[src/rtl/timer_pkg.sv]
// Shared types and mm:ss arithmetic helpers for the panel countdown timer.
package timer_pkg;

    typedef enum logic [1:0] {
        IDLE  = 2'd0,
        RUN   = 2'd1,
        PAUSE = 2'd2
    } timer_state_e;

    localparam logic [6:0]  SEC_MAX = 7'd59;
    localparam int unsigned BCD_W   = 4;

    typedef struct packed {
        logic [6:0] mm;
        logic [6:0] ss;
    } mmss_t;

    // Add add_sec seconds with carry into minutes, saturating at max_min:59.
    function automatic mmss_t mmss_sat_add(input mmss_t t, input logic [6:0] add_sec,
                                           input logic [6:0] max_min);
        logic [7:0] ss_sum;
        logic [7:0] mm_sum;
        mmss_t      r;
        ss_sum = {1'b0, t.ss} + {1'b0, add_sec};
        if (ss_sum >= 8'd60) begin
            ss_sum = ss_sum - 8'd60;
            mm_sum = {1'b0, t.mm} + 8'd1;
        end else begin
            mm_sum = {1'b0, t.mm};
        end
        if (mm_sum > {1'b0, max_min}) begin
            r.mm = max_min;
            r.ss = SEC_MAX;
        end else begin
            r.mm = mm_sum[6:0];
            r.ss = ss_sum[6:0];
        end
        return r;
    endfunction

    // One-second decrement with borrow from minutes; 00:00 stays 00:00.
    function automatic mmss_t mmss_dec(input mmss_t t);
        mmss_t r;
        if (t.ss != 7'd0) begin
            r.mm = t.mm;
            r.ss = t.ss - 7'd1;
        end else if (t.mm != 7'd0) begin
            r.mm = t.mm - 7'd1;
            r.ss = SEC_MAX;
        end else begin
            r.mm = 7'd0;
            r.ss = 7'd0;
        end
        return r;
    endfunction

endpackage

[src/rtl/bin_to_bcd99.sv]
// Combinational 0..99 binary to two BCD digits for the seven-segment driver.
module bin_to_bcd99
    import timer_pkg::*;
(
    input  logic [6:0]       bin,
    output logic [BCD_W-1:0] tens,
    output logic [BCD_W-1:0] units
);

    // Split the value into tens and units digits.
    always_comb begin
        tens  = 4'(bin / 7'd10);
        units = 4'(bin % 7'd10);
    end

endmodule

[src/rtl/countdown_timer_ctl.sv]
// mm:ss countdown controller: button edge detection, IDLE/RUN/PAUSE control,
// 1 s tick-enable, +ADD_SEC, one-shot expiry pulse and BCD digit outputs.
module countdown_timer_ctl
    import timer_pkg::*;
#(
    parameter int unsigned TICK_COUNT = 100_000_000,
    parameter int unsigned MAX_MIN    = 99,
    parameter int unsigned ADD_SEC    = 30
)
(
    input  logic             clock,
    input  logic             reset,
    input  logic             start,
    input  logic             stop,
    input  logic             pause,
    input  logic             add_time,
    input  logic [6:0]       min,
    input  logic [6:0]       sec,
    output logic             done,
    output logic             running,
    output logic             paused,
    output logic             finished,
    output logic [BCD_W-1:0] min_dec,
    output logic [BCD_W-1:0] min_uni,
    output logic [BCD_W-1:0] sec_dec,
    output logic [BCD_W-1:0] sec_uni
);

    localparam logic [6:0]  MAX_MIN_C   = 7'(MAX_MIN);
    localparam logic [6:0]  ADD_SEC_C   = 7'(ADD_SEC);
    localparam logic [31:0] TICK_LAST_C = 32'(TICK_COUNT - 32'd1);

    localparam int unsigned E_STOP  = 0;
    localparam int unsigned E_PAUSE = 1;
    localparam int unsigned E_START = 2;
    localparam int unsigned E_ADD   = 3;

    logic [3:0]   lvl_s;
    logic [3:0]   lvl_cur_r;
    logic [3:0]   lvl_prev_r;
    logic         armed_r;
    logic [3:0]   edge_s;

    timer_state_e state_r;
    timer_state_e state_s;
    logic [6:0]   min_r;
    logic [6:0]   min_s;
    logic [6:0]   sec_r;
    logic [6:0]   sec_s;
    logic [31:0]  tick_cnt_r;
    logic [31:0]  tick_cnt_s;
    logic         finished_r;
    logic         finished_s;

    logic [6:0]   preset_min_s;
    logic [6:0]   preset_sec_s;
    logic         tick_s;
    mmss_t        work_s;

    assign lvl_s  = {add_time, start, pause, stop};
    assign edge_s = lvl_cur_r & ~lvl_prev_r;
    assign tick_s = (tick_cnt_r == TICK_LAST_C);

    // Edge-detector history; the first sample after reset primes both stages
    // so a button already held through reset produces no edge.
    always_ff @(posedge clock or posedge reset) begin
        if (reset) begin
            lvl_cur_r  <= 4'b0000;
            lvl_prev_r <= 4'b0000;
            armed_r    <= 1'b0;
        end else begin
            lvl_cur_r  <= lvl_s;
            lvl_prev_r <= armed_r ? lvl_cur_r : lvl_s;
            armed_r    <= 1'b1;
        end
    end

    // Clamp the preset switches to the displayable range.
    always_comb begin
        if (min > MAX_MIN_C) begin
            preset_min_s = MAX_MIN_C;
        end else begin
            preset_min_s = min;
        end
        if (sec > SEC_MAX) begin
            preset_sec_s = SEC_MAX;
        end else begin
            preset_sec_s = sec;
        end
    end

    // Next-state, remaining-time and tick-counter decisions.
    always_comb begin
        state_s    = state_r;
        min_s      = min_r;
        sec_s      = sec_r;
        tick_cnt_s = tick_cnt_r;
        finished_s = 1'b0;
        work_s     = {min_r, sec_r};
        case (state_r)
            IDLE: begin
                min_s = preset_min_s;
                sec_s = preset_sec_s;
                if (edge_s[E_START]) begin
                    state_s    = RUN;
                    tick_cnt_s = 32'd0;
                    if ((preset_min_s == 7'd0) && (preset_sec_s == 7'd0)) begin
                        sec_s = ADD_SEC_C;
                    end else begin
                        sec_s = preset_sec_s;
                    end
                end else begin
                    state_s = IDLE;
                end
            end
            RUN: begin
                if (tick_s) begin
                    tick_cnt_s = 32'd0;
                end else begin
                    tick_cnt_s = tick_cnt_r + 32'd1;
                end
                if (edge_s[E_STOP]) begin
                    state_s = IDLE;
                end else begin
                    // add first, then the tick decrement sees the sum
                    if (edge_s[E_ADD] && !edge_s[E_PAUSE]) begin
                        work_s = mmss_sat_add(work_s, ADD_SEC_C, MAX_MIN_C);
                    end else begin
                        work_s = {min_r, sec_r};
                    end
                    if (tick_s) begin
                        work_s = mmss_dec(work_s);
                    end else begin
                        work_s = work_s;
                    end
                    min_s = work_s.mm;
                    sec_s = work_s.ss;
                    // reaching zero beats a coincident pause
                    if (tick_s && (work_s.mm == 7'd0) && (work_s.ss == 7'd0)) begin
                        state_s    = IDLE;
                        finished_s = 1'b1;
                    end else if (edge_s[E_PAUSE]) begin
                        state_s = PAUSE;
                    end else begin
                        state_s = RUN;
                    end
                end
            end
            PAUSE: begin
                if (edge_s[E_STOP]) begin
                    state_s = IDLE;
                end else if (edge_s[E_PAUSE] || edge_s[E_START]) begin
                    state_s = RUN;
                end else if (edge_s[E_ADD]) begin
                    work_s = mmss_sat_add(work_s, ADD_SEC_C, MAX_MIN_C);
                    min_s  = work_s.mm;
                    sec_s  = work_s.ss;
                end else begin
                    state_s = PAUSE;
                end
            end
            default: begin
                state_s    = IDLE;
                tick_cnt_s = 32'd0;
            end
        endcase
    end

    // Control state, remaining time, tick counter and expiry pulse registers.
    always_ff @(posedge clock or posedge reset) begin
        if (reset) begin
            state_r    <= IDLE;
            min_r      <= 7'd0;
            sec_r      <= 7'd0;
            tick_cnt_r <= 32'd0;
            finished_r <= 1'b0;
        end else begin
            state_r    <= state_s;
            min_r      <= min_s;
            sec_r      <= sec_s;
            tick_cnt_r <= tick_cnt_s;
            finished_r <= finished_s;
        end
    end

    assign done     = (state_r == IDLE);
    assign running  = (state_r == RUN);
    assign paused   = (state_r == PAUSE);
    assign finished = finished_r;

    bin_to_bcd99 u_min_bcd (
        .bin   (min_r),
        .tens  (min_dec),
        .units (min_uni)
    );

    bin_to_bcd99 u_sec_bcd (
        .bin   (sec_r),
        .tens  (sec_dec),
        .units (sec_uni)
    );

endmodule
[config.mk]
export PLATFORM = ihp-sg13g2
export DESIGN_NAME = countdown_timer_ctl
export DESIGN_NICKNAME = d
export VERILOG_FILES = /design/src/rtl/timer_pkg.sv /design/src/rtl/bin_to_bcd99.sv /design/src/rtl/countdown_timer_ctl.sv
export SDC_FILE = /design/constraint.sdc
export NUM_CORES = 1
export LEC_CHECK = 0
export BUFFER_PORTS_ARGS = -buffer_cell sg13g2_buf_2
export CAP_MARGIN = 40
export CORE_MARGIN = 25
export CORE_UTILIZATION = 61
export CTS_CLUSTER_SIZE = 8
export DETAILED_ROUTE_END_ITERATION = 12
export PLACE_DENSITY = 0.91
export REMOVE_ABC_BUFFERS = 1
export SLEW_MARGIN = 20
export SYNTH_ARGS = -nofsm -noshare
export SYNTH_HDL_FRONTEND = slang
export SYNTH_HIERARCHICAL = 1
export SYNTH_SLANG_ARGS = --single-unit
[constraint.sdc]
create_clock -name clock -period 4.3 [get_ports clock]
set_input_delay 0.86 -clock clock [delete_from_list [all_inputs] [get_ports clock]]
set_output_delay 0.86 -clock clock [all_outputs]
set_load 0.01 [all_outputs]
==> flow_summary.yaml, run 1 <==
status:
  status: "finished with violations"
  violations: "fanout limit"
timing:
  fin_setup_tns_ps: 0
  fin_crit_sh_pct: 62.6
  drv_fanout: 1
  finalHoldViolations: 0
  rsz0062_at_grt: "false"
  tightest_slew_ps: 451
  max_freq_mhz: 371
  fin_crit_ps: 2690
  relSlewSlack_pct: 82.0
  setup_viol: 0
  holdWs_ps: 311
  drv_slew: 0
  fin_skew_ps: 4.92
die:
  rows: 34
  start_util_pct: 62.1
  die_h_um: 180
  die_w_um: 180
  taps: 0
  io_pins: 40
  coreArea_um2: 16700
  dieArea_um2: 32500
layout:
  filler_cell_count: 919
  fin_cells: 891
  post-route-util_pct: 65.2
  area_growth_pct: 5.00
  num_antenna_cells: 0
  drive_above_1_share_pct: 8.31
  final_nets: 907
drt:
  wirelength_mm: 22.1
  wl_metal2_mm: 10.4
  drt_pass1_iterations: 5
  wl_metal4_mm: 1.65
  metal3_wirelength_mm: 9.93
  num_vias: 6234
  routed_via_density: 7.00
  route.detailed.drc: 0
  ant_nets: 0
  wire_per_inst_um: 24.9
  drt-initial-drc-count: 510
worst_hold_path:
  hold_depth: 1
  worstHoldPathType: "register to register"
pwr:
  vdd_drop_max_mv: 5.61
  power.leakage_nw: 407
  power_density_nw_per_um2: 257
  p_total_mw: 2.80
clocking:
  ctsHoldBuffers: 0
  cts_root_buffer: "buf_4"
  cts-buffers-inserted: 17
  cts_setup_buffers: 0
  cts_tree: "built"
  clockBufferDepth: 2
  cts_resized: 0
  htree_levels: 4
  clkLatencyLatePin_ps: 330
  clk_pin_slew_ps: 30
  clock-sinks: 58
critical_path:
  worst_setup_path_end_kind: "output pin"
  crit_arrival_ps: 1830
  required_ps: 3440
  worst_r2r_path_depth: 9
  startpoint_type: "register"
  critical_path_peak_fanout: 8
  r2r_slack_ps: 1630
  critPathKind: "register to output pin"
global_routing:
  grt_util_metal2_pct: 21.8
  grt_pass1_vias: 6026
  grt_pass1_wl_mm: 36.1
  grt-ovfl-total: 0
  grt_max_degree: 17
  grt-busiest-layer: "Metal2"
  grt.total_usage_pct: 9.02
  grt_util_metal4_pct: 0.540
  grtUsagemetal3_pct: 14.6
  antenna_found_initial: 0
synthesis:
  ys_ff_latch: 58
  avgSynthCellArea_um2: 12.5
  yosysTopAreaCell: "dfrbpq_1"
  synth_top_cell_area_share_pct: 27.5
  synth_cells: 830
  ys_warn_count: 5
  ys_seq_area_share_pct: 27.5
  netlist_area_um2: 10300
  yosys_most_used_dff: "dfrbpq_1"
  synthTopCellsByArea: "dfrbpq_1, o21ai_1, a21oi_1"
  ys_types: 39
placement:
  routabilityCongestion: 0.579
  hpwl_mm: 17.1
  place.port_buffers: 39
  placed_cells: 868
flow_run:
  maxCapViolCount: 0
[cells in the mapped netlist (2+ instances only)]
master,number
nand2_1,76
nor2_2,3
and3_1,11
xor2_1,13
nor4_1,15
a221oi_1,18
nand2b_2,2
buf_4,7
or2_1,8
nor2b_1,25
inv_1,27
and2_1,21
a21o_1,12
a21oi_1,65
or3_1,2
nand3b_1,5
nor3_2,3
nor3_1,33
o21ai_1,118
nor2_1,57
nand3_1,45
xnor2_1,10
or4_1,7
buf_1,44
inv_2,3
nor4_2,3
buf_8,11
nand2b_1,44
buf_2,13
dfrbpq_1,58
mux2_1,12
a22oi_1,27
and4_1,7
nand4_1,20
[path summary, 6_finish.rpt]
| path | end | from |
|---|---|---|
| worst max-delay path | sec_uni[1] | sec_r[2]$_DFFE_PP0P_ |
| worst min-delay path | tick_cnt_r[12]$_DFFE_PP0P_ | tick_cnt_r[12]$_DFFE_PP0P_ |
| worst max register to register | finished$_DFF_PP0_ | tick_cnt_r[2]$_DFFE_PP0P_ |
| worst min register to register | tick_cnt_r[12]$_DFFE_PP0P_ | tick_cnt_r[12]$_DFFE_PP0P_ |
| max in group asynchronous | tick_cnt_r[20]$_DFFE_PP0P_ | reset |
| min in group asynchronous | armed_r$_DFF_PP0_ | reset |
[flip-flops by register name (all words and copies together), names as in the netlist]
name	count
armed_r	1
finished	1
lvl_cur_r	4
lvl_prev_r	4
min_r	7
sec_r	7
state_r	2
tick_cnt_r	32
[power breakdown]
group          total, mW  internal [mW]  switching [mW]
logic               1.46          0.550           0.909
clock network      0.442          0.284           0.158
registers          0.895          0.829          0.0664
total               2.80           1.66            1.13
[critical path, stage by stage, from the launching register on]
cell and delay, ps:
dfrbpq_1 210, buf_1 170, buf_1 190, buf_1 200, buf_1 200, nor2_2 110
xnor2_1 130, o21ai_1 110, a21oi_1 50, o21ai_1 50, buf_2 100
[metrics by stage]
stage	cell area, um^2	setup WS [ps]
2_1_floorplan	9550	1930
3_3_place_gp	10400	1870
3_5_place_dp	10400	1710
4_1_cts	10900	1610
5_1_grt	10900	1400
6_report	10900	1610
[cells by family after synthesis]
kind of cell	share of synthesized area, %
buf+inv	9.35
mux	2.30
xor+xnor	3.23
other cells	0.0702
simple gates	34.6
compound gates	23.0
flops	27.5
[layout make-up]
class,instances,area [um^2],share of cell area (%)
clock buffer,17,392,3.61
clock inverter,6,32.7,0.301
inverter,30,169,1.55
multi-input combinational,666,6530,60.1
sequential,58,2840,26.2
tie,1,7.26,0.0668
timing repair buffer,113,891,8.20
[layer usage]
layer,vias up,share of wire (%)
Metal5,-,0.55
Metal2,2802,47
Metal4,14,7.4
Metal3,317,45
Metal1,3101,-
[cell usage in the layout (no fill, tap or decap), drive strengths merged]
cell type / count
a21o: 12
a21oi: 66
a221oi: 18
a22oi: 27
and2: 21
and3: 11
and4: 7
buf: 130
dfrbpq: 58
inv: 36
mux2: 13
nand2: 77
nand2b: 46
nand3: 45
nand3b: 5
nand4: 20
nor2: 60
nor2b: 25
nor3: 36
nor4: 18
o21ai: 118
or2: 8
or3: 3
or4: 7
tiehi: 1
xnor2: 10
xor2: 13
Note: power is estimated with default switching activity, not from simulation.
==> run 2, diff against run 1 <==
CORE_UTILIZATION = 57   (was 61)
PLACE_DENSITY = 0.89   (was 0.91)
clock period = 2.4 ns   (was 4.3 ns; I/O delays follow)
==> run 2 against run 1 <==
The flow still finishes with violations (fanout limit). Clock power grew 84%. Clock-buffer cell count is the same. Via count grew 2.2%. Clock skew grew 0.55 ps. Sequential power grew 80%. Utilization shrank 3.5 points. Register-to-register slack lost 1500 ps. Sequential share of layout area shrank 0.19 points. First-iteration DRC count grew 11%. Critical endpoint is now finished$_DFF_PP0_. Non-clock buffer count grew 11.
==> flow_summary.yaml, run 2 (synthesis results as in run 1) <==
clocking:
  cts_tree: "built"
  ctsHoldBuffers: 0
  clockBufferDepth: 2
  clock-sinks: 58
  cts-buffers-inserted: 17
  clkLatencyLatePin_ps: 340
  clk_pin_slew_ps: 30
  htree_levels: 4
  cts_root_buffer: "buf_4"
  cts_setup_buffers: 0
timing:
  fin_skew_ps: 5.46
  finalHoldViolations: 0
  relSlewSlack_pct: 81.9
  setup_viol: 0
  drv_fanout: 1
  fin_crit_sh_pct: 94.3
  rsz0062_at_grt: "false"
  drv_slew: 0
  worst_slack_ps: 136
  holdWs_ps: 237
  fin_crit_ps: 2260
  tightest_slew_ps: 453
  fin_setup_tns_ps: 0
  max_freq_mhz: 442
critical_path:
  startpoint_type: "register"
  cp_cell_sequence: "or4_1 > nor3_1 > nand4_1 > a21oi_1 > nand4_1 > o21ai_1 > nand4_1 > nor4_2 > and3_1"
  cp_common_cell: "nand4_1"
  path_buf_inv: 0
  worst_r2r_path_depth: 9
  slowest_delay_ps: 270
  crit_arrival_ps: 2480
  cp_top_family: "simple AND/OR/NAND/NOR gates"
  critical_path_peak_fanout: 6
  cp_slowest_cell: "a21oi_1"
  path_depth: 9
  critPathKind: "register to register"
  worst_setup_path_end_kind: "register"
  required_ps: 2620
placement:
  hpwl_mm: 17.2
  placed_cells: 879
  dp_slack_ps: 214
  place.port_buffers: 39
  routabilityCongestion: 0.584
  place_area_um2: 10500
drt:
  drt-initial-drc-count: 567
  routed_via_density: 7.06
  drt_pass1_iterations: 4
  wl_metal4_mm: 1.60
  num_vias: 6370
  ant_nets: 0
  route.detailed.drc: 0
  top_layer: "Metal5"
  wire_per_inst_um: 24.6
  metal3_wirelength_mm: 10.3
  wl_metal2_mm: 10.1
  wirelength_mm: 22.2
die:
  die_h_um: 185
  start_util_pct: 58.4
  io_pins: 40
  die_w_um: 185
  rows: 35
  dieArea_um2: 34100
  coreArea_um2: 17700
  taps: 0
pwr:
  power_density_nw_per_um2: 459
  power.leakage_nw: 466
  p_total_mw: 5.02
  vdd_drop_max_mv: 10.5
layout:
  design_area_um2: 10900
  reg.largest.list: "tick_cnt_r: 32 flops, min_r: 7 flops, sec_r: 7 flops"
  final_common_cell: "o21ai_1"
  fin_cells: 902
  largest_reg_flops: 32
  filler_cell_count: 1019
  post-route-util_pct: 61.8
  drive_above_1_share_pct: 8.20
  area_growth_pct: 5.77
  regMostFlops: "tick_cnt_r"
  final_cell_mix: "o21ai_1, buf_1, nand2_1, a21oi_1, dfrbpq_1"
  final_nets: 918
  num_antenna_cells: 0
global_routing:
  grt.total_usage_pct: 8.81
  grt_pass1_vias: 6038
  grt_max_degree: 17
  grt_pass1_wl_mm: 35.9
  antenna_found_initial: 0
  grt-ovfl-total: 0
flow_run:
  maxCapViolCount: 0
status:
  violations: "fanout limit"
  status: "finished with violations"
worst_hold_path:
  worstHoldPathType: "input pin to register"
  hold_depth: 1
## run 2: changes by cell type in the layout (fill, tap and decap cells not counted), sizes merged
cell / previous run / this run
buf: 130 / 141
## run 2: layout make-up
cell class,count,area (um^2),area share [%]
clock buffers,17,392,3.58
inverters,30,169,1.54
repair buffers,124,971,8.87
flip-flops and latches,58,2840,26.0
multi-input cells,666,6530,59.7
tie cells,1,7.26,0.0663
clock inverters,6,32.7,0.298
## run 2: where the power goes
| part | internal (mW) | switching [mW] | total (mW) |
|---|---|---|---|
| combinational | 0.996 | 1.60 | 2.60 |
| sequential | 1.48 | 0.123 | 1.61 |
| clock | 0.509 | 0.304 | 0.814 |
## run 2: worst paths after layout
path	slack, ps	from	to
worst max-delay path	140	tick_cnt_r[11]$_DFFE_PP0P_	finished$_DFF_PP0_
worst min-delay path	240	pause	lvl_cur_r[1]$_DFF_PP0_
worst max register to register	140	tick_cnt_r[11]$_DFFE_PP0P_	finished$_DFF_PP0_
worst min register to register	310	tick_cnt_r[10]$_DFFE_PP0P_	tick_cnt_r[10]$_DFFE_PP0P_
max in group asynchronous	1340	reset	tick_cnt_r[27]$_DFFE_PP0P_
min in group asynchronous	530	reset	tick_cnt_r[6]$_DFFE_PP0P_
## run 2: layer usage
layer / up-vias / global-route usage (%)
Metal5: - / 0.135
Metal4: 12 / 0.543
Metal3: 348 / 14.4
Metal2: 2889 / 20.9
Metal1: 3121 / -
## run 2: timing repair
action / in CTS / in global routing
resized for setup: 0 / 0
setup endpoints to repair: 0 / 2
endpoints found under the hold margin: 0 / 0
==> run 3, diff against run 2 <==
CORE_UTILIZATION = 50   (was 57)
PLACE_DENSITY = 0.77   (was 0.89)
==> run 3 against run 2 <==
Cell count increased by 1.2%. Sequential power about the same. Global-route usage decreased by 0.58 points. First-iteration DRC count increased by 6.2%. Combinational power increased by 2%. Die area increased by 10%. The flow still finishes with violations (fanout limit). Hold slack improved by 43 ps. Non-clock buffer count increased by 11.
==> flow_summary.yaml, run 3 (synthesis results as in run 1) <==
status:
  status: "finished with violations"
  violations: "fanout limit"
layout:
  num_antenna_cells: 0
  final_nets: 929
  design_area_um2: 11400
  filler_cell_count: 1136
  area_growth_pct: 10.0
  final_cell_mix: "o21ai_1, buf_1, nand2_1, a21oi_1, dfrbpq_1"
  reg.largest.list: "tick_cnt_r: 32 flops, min_r: 7 flops, sec_r: 7 flops"
  multiInputGateArea_um2: 6530
  final_common_cell: "o21ai_1"
  drive_above_1_share_pct: 8.43
  final-seq-area_um2: 2840
  largest_reg_flops: 32
  regMostFlops: "tick_cnt_r"
die:
  coreArea_um2: 20000
  rows: 37
  dieArea_um2: 37600
  io_pins: 40
  die_h_um: 194
  start_util_pct: 51.7
  taps: 0
  die_w_um: 194
clocking:
  clockBufferDepth: 2
  clkLatencyLatePin_ps: 290
  cts_tree: "built"
  htree_levels: 4
  clk_pin_slew_ps: 30
  clock-sinks: 58
  cts-buffers-inserted: 17
  cts_root_buffer: "buf_8"
  cts_resized: 0
critical_path:
  worst_setup_path_end_kind: "register"
  required_ps: 2570
  cp_cell_sequence: "or4_1 > nor3_1 > nand4_1 > a21oi_1 > nand4_1 > o21ai_1 > nand4_1 > nor4_2 > and3_1"
  crit_arrival_ps: 2430
  slowest_delay_ps: 260
  cp_common_cell: "nand4_1"
  r2r-start: "tick_cnt_r[11]$_DFFE_PP0P_"
  r2r-end: "finished$_DFF_PP0_"
  startpoint_type: "register"
  critical_path_peak_fanout: 6
  critPathKind: "register to register"
  r2r_slack_ps: 140
  crit_path_start: "tick_cnt_r[11]$_DFFE_PP0P_"
  cp_slowest_cell: "or4_1"
  worst_r2r_path_depth: 9
  cp-endpoint: "finished$_DFF_PP0_"
drt:
  route.detailed.drc: 0
  wl_metal4_mm: 1.20
  drt_pass1_iterations: 5
  num_vias: 6308
  drt-initial-drc-count: 602
  routed_via_density: 6.91
  wire_per_inst_um: 25.0
  top_layer: "Metal5"
  wirelength_mm: 22.8
  wl_metal2_mm: 10.6
  metal3_wirelength_mm: 10.9
  ant_nets: 0
global_routing:
  grt_max_degree: 17
  grt_pass1_wl_mm: 36.4
  grt-ovfl-total: 0
  grt.total_usage_pct: 8.22
  grt_pass1_vias: 6110
  antenna_found_initial: 0
timing:
  fin_setup_tns_ps: 0
  setup_viol: 0
  relSlewSlack_pct: 79.2
  tightest_slew_ps: 523
  drv_slew: 0
  fin_crit_sh_pct: 94.0
  fin_skew_ps: 3.29
  fin_crit_ps: 2260
  drv_fanout: 1
  max_freq_mhz: 443
  finalHoldViolations: 0
  rsz0062_at_grt: "false"
placement:
  hpwl_mm: 17.7
  place_area_um2: 10600
  place.port_buffers: 39
  routabilityCongestion: 0.552
worst_hold_path:
  worstHoldPathType: "input pin to register"
pwr:
  power.leakage_nw: 600
  power_density_nw_per_um2: 495
  vdd_drop_max_mv: 6.86
flow_run:
  maxCapViolCount: 0
-- run 3: worst max-delay path: cells and delay by family (launching register included) --
family | cells | cell delay, ps
AND/OR/NAND/NOR | 7 | 1510
flip-flops | 1 | 220
AO/OA/AOI/OAI | 2 | 410
-- run 3: per-layer routing --
layer	up-vias	GRT usage (%)
Metal5	-	0.0284
Metal4	15	0.228
Metal3	248	14.1
Metal2	2898	19.1
Metal1	3147	-
-- run 3: how the worst min path moves through the flow --
stage                               start                         end  slack (ps)  depth (start not counted)
2_1_floorplan  tick_cnt_r[31]$_DFFE_PP0P_  tick_cnt_r[31]$_DFFE_PP0P_         270                          2
3_3_place_gp   tick_cnt_r[31]$_DFFE_PP0P_  tick_cnt_r[31]$_DFFE_PP0P_         290                          2
3_5_place_dp   tick_cnt_r[31]$_DFFE_PP0P_  tick_cnt_r[31]$_DFFE_PP0P_         300                          2
4_1_cts                             start      lvl_cur_r[2]$_DFF_PP0_         270                          1
5_1_grt                             start      lvl_cur_r[2]$_DFF_PP0_         260                          1
6_report                            start      lvl_cur_r[2]$_DFF_PP0_         280                          1
-- run 3: repair_timing --
item | in CTS | in global routing
setup endpoints to repair | 0 | 3
setup buffers | 0 | 7
hold buffers | 0 | 0
-- run 3: through the flow --
stage               util (%)  total power, mW  worst slack, ps  hold WS (ps)  cells
finish                  56.9             5.64              144           280    913
detailed placement      52.7             4.17              256           297    883
global placement        52.7             4.15              293           288    883
floorplan                  -             3.33             26.4           273    755
global route            56.9             5.99             6.70           258    913
CTS                     56.6             5.58              185           272    906
-- run 3: final cells by class --
cell class / instances / share of cell area, %
sequential: 58 / 25.0
clock buffer: 17 / 6.58
timing repair buffer: 135 / 9.27
tie: 1 / 0.0637
clock inverter: 6 / 0.287
inverter: 30 / 1.48
multi-input combinational: 666 / 57.4
-- run 3: power breakdown --
group	total, mW	internal [mW]	switching (mW)
Clock	1.38	1.00	0.379
Sequential	1.61	1.49	0.124
Combinational	2.65	1.02	1.62
